===== src/rtl/muldiv_pkg.sv =====
// ---------------------------------------------------------------------------
// muldiv_pkg
// Shared definitions for the iterative multiply/divide sequencer:
//   - DEFAULT_WIDTH : default operand width
//   - op_e          : operation encoding on the op bus
//   - state_e       : sequencer FSM state encoding
//   - isDivideOp / isSignedOp : small decode helpers for op_e
// ---------------------------------------------------------------------------
package muldiv_pkg;

    localparam int DEFAULT_WIDTH = 32;

    typedef enum logic [1:0] {
        OP_MULT  = 2'b00,
        OP_MULTU = 2'b01,
        OP_DIV   = 2'b10,
        OP_DIVU  = 2'b11
    } op_e;

    typedef enum logic [1:0] {
        ST_IDLE  = 2'b00,
        ST_RUN   = 2'b01,
        ST_WRITE = 2'b10
    } state_e;

    function automatic logic isDivideOp(input op_e op);
        return (op == OP_DIV) || (op == OP_DIVU);
    endfunction

    function automatic logic isSignedOp(input op_e op);
        return (op == OP_MULT) || (op == OP_DIV);
    endfunction

endpackage


===== src/rtl/muldiv_sequencer_if.sv =====
// ---------------------------------------------------------------------------
// muldiv_sequencer_if
// Request/response bundle between the pipeline (master) and the
// multiply/divide sequencer (slave).
//   start      : request an operation (master -> slave)
//   op         : operation select, op_e (master -> slave)
//   a, b       : operands (master -> slave)
//   busy       : operation in progress (slave -> master)
//   stall      : hold PC and pipeline (slave -> master)
//   hiLoEn     : one-cycle Hi/Lo write enable (slave -> master)
//   hiLoWrite  : {Hi, Lo} result, valid with hiLoEn (slave -> master)
//   divByZero  : divide-by-zero flag, valid with hiLoEn (slave -> master)
// ---------------------------------------------------------------------------
interface muldiv_sequencer_if
    import muldiv_pkg::*;
#(
    parameter int WIDTH = DEFAULT_WIDTH
);

    logic               start;
    op_e                op;
    logic [WIDTH-1:0]   a;
    logic [WIDTH-1:0]   b;
    logic               busy;
    logic               stall;
    logic               hiLoEn;
    logic [2*WIDTH-1:0] hiLoWrite;
    logic               divByZero;

    modport master (
        output start, op, a, b,
        input  busy, stall, hiLoEn, hiLoWrite, divByZero
    );

    modport slave (
        input  start, op, a, b,
        output busy, stall, hiLoEn, hiLoWrite, divByZero
    );

endinterface


===== src/rtl/muldiv_step.sv =====
// ---------------------------------------------------------------------------
// muldiv_step
// Combinational single iteration of an unsigned shift-add multiply or a
// restoring divide, operating on a {hi, lo} register pair.
//   i_isDiv   : 1 = divide step, 0 = multiply step
//   i_hi      : multiply: partial product high half / divide: partial remainder
//   i_lo      : multiply: multiplier bits (shifting out) / divide: dividend
//               bits shifting out, quotient bits shifting in
//   i_operand : multiply: multiplicand magnitude / divide: divisor magnitude
//   o_hi/o_lo : register pair after this iteration
// ---------------------------------------------------------------------------
module muldiv_step
    import muldiv_pkg::*;
#(
    parameter int WIDTH = DEFAULT_WIDTH
) (
    input  logic             i_isDiv,
    input  logic [WIDTH-1:0] i_hi,
    input  logic [WIDTH-1:0] i_lo,
    input  logic [WIDTH-1:0] i_operand,
    output logic [WIDTH-1:0] o_hi,
    output logic [WIDTH-1:0] o_lo
);

    logic [WIDTH:0]   w_addend;
    logic [WIDTH:0]   w_sum;
    logic [WIDTH:0]   w_shiftRem;
    logic [WIDTH-1:0] w_diff;
    logic             w_fits;

    // Multiply: add the multiplicand when the current multiplier bit is set,
    // then shift the carry, sum and multiplier right by one.
    // Divide: shift the next dividend bit into the remainder and subtract
    // the divisor only if it fits. The remainder is always below the divisor
    // before the shift, so a fitting difference always fits in WIDTH bits.
    always_comb begin
        w_addend   = i_lo[0] ? {1'b0, i_operand} : '0;
        w_sum      = {1'b0, i_hi} + w_addend;
        w_shiftRem = {i_hi, i_lo[WIDTH-1]};
        w_fits     = (w_shiftRem >= {1'b0, i_operand});
        w_diff     = w_shiftRem[WIDTH-1:0] - i_operand;
        if (i_isDiv) begin
            o_hi = w_fits ? w_diff : w_shiftRem[WIDTH-1:0];
            o_lo = {i_lo[WIDTH-2:0], w_fits};
        end else begin
            o_hi = w_sum[WIDTH:1];
            o_lo = {w_sum[0], i_lo[WIDTH-1:1]};
        end
    end

endmodule


===== src/rtl/muldiv_sequencer.sv =====
// ---------------------------------------------------------------------------
// muldiv_sequencer
// Iterative signed/unsigned multiply and divide producing a {Hi, Lo} write.
// Operands are reduced to magnitudes on acceptance, WIDTH iterations of
// muldiv_step run one per cycle, and signs are restored in the WRITE cycle.
//   i_clk : clock, rising edge
//   i_rst : synchronous active-high reset
//   bus   : muldiv_sequencer_if.slave (start/op/a/b in, busy/stall/hiLoEn/
//           hiLoWrite/divByZero out)
// ---------------------------------------------------------------------------
module muldiv_sequencer
    import muldiv_pkg::*;
#(
    parameter int WIDTH = DEFAULT_WIDTH
) (
    input  logic              i_clk,
    input  logic              i_rst,
    muldiv_sequencer_if.slave bus
);

    localparam int CW = $clog2(WIDTH + 1);

    state_e             r_state;
    state_e             w_nextState;
    logic [CW-1:0]      r_count;
    logic               r_isDiv;
    logic               r_negLo;
    logic               r_negHi;
    logic               r_divZero;
    logic [WIDTH-1:0]   r_hi;
    logic [WIDTH-1:0]   r_lo;
    logic [WIDTH-1:0]   r_operand;

    logic               w_accept;
    logic               w_opDiv;
    logic               w_negA;
    logic               w_negB;
    logic               w_bZero;
    logic               w_busy;
    logic [WIDTH-1:0]   w_magA;
    logic [WIDTH-1:0]   w_magB;
    logic [WIDTH-1:0]   w_stepHi;
    logic [WIDTH-1:0]   w_stepLo;
    logic [2*WIDTH-1:0] w_prod;

    muldiv_step #(.WIDTH(WIDTH)) u_step (
        .i_isDiv   (r_isDiv),
        .i_hi      (r_hi),
        .i_lo      (r_lo),
        .i_operand (r_operand),
        .o_hi      (w_stepHi),
        .o_lo      (w_stepLo)
    );

    // Request decode. The most negative value negates to itself, which is
    // exactly its unsigned magnitude, so no special case is needed for it.
    always_comb begin
        w_accept = (r_state == ST_IDLE) && bus.start;
        w_opDiv  = isDivideOp(bus.op);
        w_negA   = isSignedOp(bus.op) && bus.a[WIDTH-1];
        w_negB   = isSignedOp(bus.op) && bus.b[WIDTH-1];
        w_magA   = w_negA ? -bus.a : bus.a;
        w_magB   = w_negB ? -bus.b : bus.b;
        w_bZero  = (bus.b == '0);
    end

    always_ff @(posedge i_clk) begin
        if (i_rst) begin
            r_state <= ST_IDLE;
        end else begin
            r_state <= w_nextState;
        end
    end

    // A divide by zero skips RUN entirely.
    always_comb begin
        w_nextState = r_state;
        case (r_state)
            ST_IDLE: begin
                if (bus.start) begin
                    w_nextState = (w_opDiv && w_bZero) ? ST_WRITE : ST_RUN;
                end
            end
            ST_RUN: begin
                if (r_count == CW'(1)) begin
                    w_nextState = ST_WRITE;
                end
            end
            ST_WRITE: w_nextState = ST_IDLE;
            default:  w_nextState = ST_IDLE;
        endcase
    end

    // Datapath. Multiply keeps the multiplier in lo and the multiplicand in
    // r_operand; divide keeps the dividend in lo and the divisor in
    // r_operand. A divide by zero preloads the final {A, all ones} result
    // with no sign correction.
    always_ff @(posedge i_clk) begin
        if (i_rst) begin
            r_count   <= '0;
            r_isDiv   <= 1'b0;
            r_negLo   <= 1'b0;
            r_negHi   <= 1'b0;
            r_divZero <= 1'b0;
            r_hi      <= '0;
            r_lo      <= '0;
            r_operand <= '0;
        end else if (w_accept) begin
            r_isDiv <= w_opDiv;
            r_count <= CW'(WIDTH);
            if (w_opDiv && w_bZero) begin
                r_hi      <= bus.a;
                r_lo      <= '1;
                r_operand <= '0;
                r_negLo   <= 1'b0;
                r_negHi   <= 1'b0;
                r_divZero <= 1'b1;
            end else if (w_opDiv) begin
                r_hi      <= '0;
                r_lo      <= w_magA;
                r_operand <= w_magB;
                r_negLo   <= w_negA ^ w_negB;
                r_negHi   <= w_negA;
                r_divZero <= 1'b0;
            end else begin
                r_hi      <= '0;
                r_lo      <= w_magB;
                r_operand <= w_magA;
                r_negLo   <= w_negA ^ w_negB;
                r_negHi   <= w_negA ^ w_negB;
                r_divZero <= 1'b0;
            end
        end else if (r_state == ST_RUN) begin
            r_hi    <= w_stepHi;
            r_lo    <= w_stepLo;
            r_count <= r_count - CW'(1);
        end
    end

    // Outputs. A product is negated as one 2*WIDTH value; quotient and
    // remainder are negated independently. hiLoWrite is forced to zero
    // outside WRITE.
    always_comb begin
        w_prod        = {r_hi, r_lo};
        w_busy        = (r_state != ST_IDLE);
        bus.busy      = w_busy;
        bus.stall     = w_accept || w_busy;
        bus.hiLoEn    = (r_state == ST_WRITE);
        bus.divByZero = (r_state == ST_WRITE) && r_divZero;
        bus.hiLoWrite = '0;
        if (r_state == ST_WRITE) begin
            if (r_isDiv) begin
                bus.hiLoWrite = {(r_negHi ? -r_hi : r_hi), (r_negLo ? -r_lo : r_lo)};
            end else begin
                bus.hiLoWrite = r_negLo ? -w_prod : w_prod;
            end
        end
    end

endmodule


===== src/flat_wrapper.sv =====
// flat-port wrapper written by rule: the top's interface ports become plain ports
module muldiv_sequencer_flat import muldiv_pkg::*;
#(
    parameter int WIDTH = DEFAULT_WIDTH
)
  (i_clk, i_rst, bus_start, bus_op, bus_a, bus_b, bus_busy, bus_stall, bus_hiLoEn, bus_hiLoWrite, bus_divByZero);
  muldiv_sequencer_if #(.WIDTH(WIDTH)) bus_i ();
  input  logic i_clk;
  input  logic i_rst;
  input wire logic [$bits(bus_i.start)-1:0] bus_start;
  input wire logic [$bits(bus_i.op)-1:0] bus_op;
  input wire logic [$bits(bus_i.a)-1:0] bus_a;
  input wire logic [$bits(bus_i.b)-1:0] bus_b;
  output wire logic [$bits(bus_i.busy)-1:0] bus_busy;
  output wire logic [$bits(bus_i.stall)-1:0] bus_stall;
  output wire logic [$bits(bus_i.hiLoEn)-1:0] bus_hiLoEn;
  output wire logic [$bits(bus_i.hiLoWrite)-1:0] bus_hiLoWrite;
  output wire logic [$bits(bus_i.divByZero)-1:0] bus_divByZero;
  assign bus_i.start = bus_start;
  assign bus_i.op = bus_op;
  assign bus_i.a = bus_a;
  assign bus_i.b = bus_b;
  assign bus_busy = bus_i.busy;
  assign bus_stall = bus_i.stall;
  assign bus_hiLoEn = bus_i.hiLoEn;
  assign bus_hiLoWrite = bus_i.hiLoWrite;
  assign bus_divByZero = bus_i.divByZero;
  muldiv_sequencer #(.WIDTH(WIDTH)) u_core (.i_clk(i_clk), .i_rst(i_rst), .bus(bus_i));
endmodule

===== config.mk =====
export PLATFORM = asap7
export DESIGN_NAME = muldiv_sequencer_flat
export DESIGN_NICKNAME = d
export VERILOG_FILES = /design/src/rtl/muldiv_pkg.sv /design/src/rtl/muldiv_sequencer_if.sv /design/src/rtl/muldiv_step.sv /design/src/rtl/muldiv_sequencer.sv /design/src/flat_wrapper.sv
export SDC_FILE = /design/constraint.sdc
export NUM_CORES = 1
export LEC_CHECK = 0
export ABC_AREA = 1
export BUFFER_PORTS_ARGS = -buffer_cell BUFx2_ASAP7_75t_R
export CAP_MARGIN = 20
export CORE_UTILIZATION = 57
export CORNER = TC
export CTS_CLUSTER_SIZE = 25
export DETAILED_ROUTE_END_ITERATION = 8
export PLACE_DENSITY = 0.84
export SLEW_MARGIN = 40
export SYNTH_ARGS = -nofsm -noshare
export SYNTH_HDL_FRONTEND = slang
export SYNTH_SLANG_ARGS = --single-unit

===== constraint.sdc =====
# times in ps, capacitances in fF
create_clock -name i_clk -period 360 [get_ports i_clk]
set_input_delay 36 -clock i_clk [delete_from_list [all_inputs] [get_ports i_clk]]
set_output_delay 36 -clock i_clk [all_outputs]
set_load 10 [all_outputs]

== Word-level counts from Yosys, hierarchy flattened ==
Index checks and enable logic that the tools add are counted.
Operators by class
  add/subtract/negate cells: 8
  multiply operators: 0
  div/mod/pow operators: 0
  order comparisons: 1
  equality and inequality tests: 7
  shift operators: 0
  multiplexer cells: 30
  bitwise logic cells: 1
  reduce and logical (&&, ||, !) cells: 15
Operators by type and width (count)
  two-way mux 32 bit: 17
  two-way mux 64 bit: 3
  negation 32 bit: 4
  negation 64 bit: 1
  adder 32 x 33 -> 33 bit: 1
  greater-or-equal comparator 33 x 32 -> 1 bit: 1
  zero test 32 bit: 1
  subtractor 32 bit: 1
  two-way mux 6 bit: 2
  equality test 2 bit, second input constant: 3
  equality test 6 x 1 -> 1 bit, second input constant: 1
  two-way mux 2 bit: 3
  subtractor 6 x 1 -> 6 bit, second input constant: 1
  logical AND 1 bit: 5
  zero test 2 bit: 2
  two-way mux 1 bit: 4
  one-hot mux 2 bit (2 select lines): 1
  nonzero test 2 bit: 2
  logical OR 1 bit: 3
  equality test 2 x 1 -> 1 bit, second input constant: 1
  inequality test 2 x 1 -> 1 bit, second input constant: 1
  inequality test 2 bit, second input constant: 1
  AND reduction 2 bit: 1
  OR reduction 2 bit: 1
  XOR 1 bit: 1
Storage, ports and cells
  register bits after elaboration: 108
  bits in latches: 0
  memory bits (writable): 0
  memory bits (read-only): 0
  bits of input ports: 69
  output and inout bits: 68
  logic and storage cells: 72
  memories kept: 0

== Depth between registers and ports, before layout ==
  word-level depth: 7
  mapped depth: 17

== By module ==
Synthesis repeated with hierarchy kept, for this count alone.
Unflattened totals
  cell total of the unflattened synthesis: 3012
  area, all modules: 312.566 µm²
By module, submodules not included
  muldiv_sequencer: times used 1, cells each 1778, area each 189.409 µm², seq. area each 31.493 µm²
  muldiv_step: times used 1, cells each 1234, area each 123.157 µm², seq. area each 0.000 µm²

== Least setup slack after synthesis ==
Ideal clock, no wire load.
  path type: register to output
  from: register u_core.r_lo[0]
  to: output bus_hiLoWrite[53]
  data arrival time: 366.9 ps
  setup slack: -42.9 ps
  cell stages (with the launch flop): 13
  path buffers: 2
  path through: DFFHQNx1 BUFx6f BUFx12f AND3x1 NAND2x1 OR3x1 OR3x1 NAND2x1 NAND2x1 AO21x1 NAND2x1 AND2x2 NOR2x1
Between the ends
  word-level cells in the longest chain between the ends: 4
Ends and longest elaborated chain
  from (decl): line muldiv_sequencer.sv:31  | logic [WIDTH-1:0] r_lo;
  from (signal assigned): line muldiv_sequencer.sv:120  | r_lo <= w_magA;
  from (signal assigned): line muldiv_sequencer.sv:127  | r_lo <= w_magB;
  from (signal assigned): line muldiv_sequencer.sv:135  | r_lo <= w_stepLo;
  negation 64 bit: line muldiv_sequencer.sv:155  | bus.hiLoWrite = r_negLo ? -w_prod : w_prod;
  two-way mux 64 bit: line muldiv_sequencer.sv:155
  two-way mux 64 bit: line muldiv_sequencer.sv:152  | if (r_isDiv) begin
  two-way mux 64 bit: line muldiv_sequencer.sv:151  | if (r_state == ST_WRITE) begin
  to (decl): line flat_wrapper.sv:17  | output wire logic [$bits(bus_i.hiLoWrite)-1:0] bus_hiLoWrite;
Every way passes these cells.

== Final worst setup path ==
  from: register u_core.r_lo[0]
  to: output bus_hiLoWrite[58]
Same word-level chain as after synthesis.

==> results.cfg <==
[drt]
drt_first_pass_iters = 4
vias = 28790
drc_errors = 0
first_iter_violations = 673
routedWlPerCell_um = 3.276
drtAntennaViolNets = 0
postRouteWirelength_um = 10810
avgViaCountPerCell = 8.728

[pwr]
p_comb_frac = 0.749
p_int_mw = 1.605
vdd.ir_drop.worst_uv = 4444
clockPowerShare = 0.102
p_leak_nw = 358.5
p_sw_mw = 1.523
finalPower_mw = 3.128
seqPwrFrac = 0.149
powerDensity_nw_per_um2 = 9049
power.share.switching = 0.4868

[sta]
finalWorstSetupSlack_ps = -100.5
period_minus_slack_ps = 460.5
clock_skew_ps = 6.000
clock.fmax_mhz = 2172
final-hold-violation-count = 0
tns_ps = -5721
finalSetupViolations = 94
maxSlewViolCount = 0
rsz0062_at_grt = yes
period_share = 1.279
slew_headroom = 0.2903
hold_slack_ps = 7.992
worst_pin_slew_ps = 227.1

[worst_setup_path]
cpPeakStageDelay_ps = 67
worstSetupEndpointType = output pin
cp_slowest_cell = DFFHQNx2
crit_buf_inv = 3
path_depth = 14
critPathArrivalTime_ps = 424
cp_top_family = simple AND/OR/NAND/NOR gates
r2r_slack_ps = -79
reg2reg_to = u_core.r_hi[23]$_SDFFE_PP0P_
cp_cell_sequence = BUFx6f -> AND2x4 -> AND3x4 -> NAND2x2 -> INVx2 -> AND3x4 -> NAND2x2 -> OAI21x1 -> NAND2x1 -> OR2x2 -> OAI21x1 -> AND2x2 -> NOR2x2 -> BUFx6f
worstPathRequired_ps = 324
r2r_start = u_core.r_lo[0]$_SDFFE_PP0P_
crit_path_start_kind = flop
worstPathMaxFanout = 3
critical_path_class = flop to output pin
reg2regPathDepth = 17

[synthesis]
synth_xor_area_frac = 0.08539
synth_top_area_frac = 0.1188
synth_nets = 2607
yosysWarnings = 1
netlist_area_um2 = 269.9
ys_top_cells_by_area = AOI21x1, DFFHQNx1, OAI21x1, NOR2x1, NAND2x1
async_flop_share = 0
synthSimpleGateAreaFrac = 0.3109
synth_comb_area_leader = compound AO/OA/AOI/OAI gates
synthAdderAreaFrac = 0.002971
synth_ff_type = DFFHQNx1
avgSynthCellArea_um2 = 0.1064
synth-compound-area-share = 0.3797
synth-seq-area-share = 0.1167
synth-seq-cells = 108
syn_inst = 2536
ys_types = 48
synth_area_leader_cell = AOI21x1

[finish]
stdcell_area_um2 = 345.7
drive_gt1_frac = 0.4345
syn2layout_area_growth_pct = 28.07
diodes = 0
nNetsFinal = 3205
final_core_utilization = 0.7373

[place]
gp_congestion = 0.6810
port_buffers = 136
placed_area_um2 = 321.6
dp_hpwl_um = 7357

[die]
fp-row-count = 80
coreArea_um2 = 468.9
die_x_um = 23.76
dieArea_um2 = 564.6
dieHeight_um = 23.76
io_pins = 137
start_util = 0.5757

[clocking]
htreeDepth = 3
cts_root_buf = BUFx8
path_clk_slew_ps = 27
cts_buffers = 9
cts_tree = done
clk_path_buf_depth = 2
clock_sinks = 108
holdBufCountCts = 0
clock_latency_ps = 65

[global_route]
grt_max_degree = 72
track_usage = 0.2052
grt_pass1_wl_um = 14400
grt_overflow_total = 0
grt_pass1_vias = 25560

[min_path]
hold-path-cell-count = 3
worstHoldPathType = input pin to flop
hp-start = bus_a[10]
hold_path_end = u_core.r_hi[10]$_SDFFE_PP0P_

[run]
max_cap_violations = 0

[run_status]
violations = negative setup slack
status = finished, violations left
## final cells by class
type                    instances  area, um2
clock buffers                  12      2.566
clock inverters                 4      1.341
fillers                      1658      123.2
inverters                     342      15.83
multi-input cells            1948      216.9
flip-flops and latches        108      31.65
well taps                     160      4.666
repair buffers                725      72.78
## power groups by stage
stage	Sequential (mW)	Combinational (mW)	Clock, mW
finish	0.465	2.34	0.319
global route	0.465	2.36	0.320
CTS	0.459	2.17	0.309
detailed placement	0.480	2.04	0
global placement	0.479	2.00	0
floorplan	0.469	1.48	0
## layout by cell type (no fill, tap or decap), drive strengths merged, types with 29 or more instances in the layout
master  instances
DFFHQN        108
NOR2          278
INV           342
XOR2          111
NAND2         269
OA21          139
OAI21         226
AND2          125
NAND3          29
AND3           74
AOI21         275
AO22           32
XNOR2          32
AO21          191
BUF           737
OR3            34
## synth_stat cells (3+ instances only)
| cell type | count |
|---|---|
| OR3x1 | 34 |
| AOI22x1 | 16 |
| BUFx6f | 17 |
| AOI21x1 | 275 |
| MAJx2 | 3 |
| BUFx4f | 5 |
| OAI22x1 | 4 |
| NAND2x1 | 242 |
| AND2x2 | 117 |
| AND5x1 | 10 |
| AO221x1 | 10 |
| AO22x1 | 32 |
| AND3x2 | 3 |
| AND2x4 | 7 |
| AO21x1 | 191 |
| NAND2x2 | 27 |
| NOR2x1 | 258 |
| BUFx12f | 4 |
| NOR3x1 | 11 |
| DFFHQNx1 | 108 |
| INVx1 | 324 |
| OAI21x1 | 226 |
| XNOR2x1 | 5 |
| BUFx2 | 91 |
| AO32x1 | 8 |
| OA21x2 | 139 |
| XOR2x1 | 3 |
| AOI221x1 | 11 |
| AND3x1 | 70 |
| XNOR2x2 | 27 |
| AND4x1 | 25 |
| OR5x1 | 4 |
| OR4x1 | 6 |
| OR2x2 | 13 |
| INVx2 | 17 |
| AOI211x1 | 5 |
| XOR2x2 | 108 |
| NAND3x1 | 29 |
| BUFx3 | 19 |
| NOR2x2 | 20 |
## metrics by stage
step,worst slack [ps],cells
2_1_floorplan,-19.05,2536
3_3_place_gp,-27.15,3207
3_5_place_dp,-35.27,3207
4_1_cts,-77.86,3269
5_1_grt,-101.9,3299
6_report,-100.5,3299
## worst register-to-register path, stage delays in order (launching register included)
cell and delay [ps]:
DFFHQNx2 67, BUFx3 25, BUFx6f 20, BUFx12f 22, INVx8 17, BUFx12f 23, AND3x4 34, NOR2x2 19
NAND2x2 24, INVx2 16, AOI21x1 26, NAND2x1 16, AOI21x1 20, INVx1 13, OR3x1 32, AOI21x1 21
NAND2x1 19, AOI21x1 16
## per-layer routing
layer	track usage	up-vias	routed length, um
M7	0.006275	-	27
M6	0.003287	9	27
M5	0.09944	31	997
M4	0.08051	795	1938
M3	0.4208	3741	5195
M2	0.3973	14610	2620
M1	-	9607	-
## cell families (layout without fill, tap and decap cells)
family          after synthesis  in the layout
compound gates              921            921
xor+xnor                    143            143
fa+ha+maj                     5              5
buf+inv                     481           1083
flops                       108            108
simple gates                878            879
## how the worst max path moves through the flow
stage	start	endpoint	slack, ps
floorplan	u_core.r_lo[0]$_SDFFE_PP0P_	u_core.r_hi[31]$_SDFFE_PP0P_	-19
global placement	u_core.r_lo[0]$_SDFFE_PP0P_	u_core.r_hi[25]$_SDFFE_PP0P_	-27
detailed placement	u_core.r_lo[0]$_SDFFE_PP0P_	u_core.r_hi[28]$_SDFFE_PP0P_	-35
CTS	u_core.r_lo[0]$_SDFFE_PP0P_	bus_hiLoWrite[58]	-78
global route	u_core.r_lo[0]$_SDFFE_PP0P_	bus_hiLoWrite[58]	-102
finish	u_core.r_lo[0]$_SDFFE_PP0P_	bus_hiLoWrite[58]	-100
## sequential cells by signal (all words and copies together), names as in the netlist, 2 cells and up
signal,flops
u_core.r_count,6
u_core.r_hi,32
u_core.r_lo,32
u_core.r_operand,32
u_core.r_state,2
## timing repair
item,in CTS,in global routing
setup endpoints to repair,95,94
hold endpoints to repair,0,0
pin swaps,132,137
setup buffers,43,32
cloned,4,4
resized for setup,268,80
(Power assumes the default switching activity.)
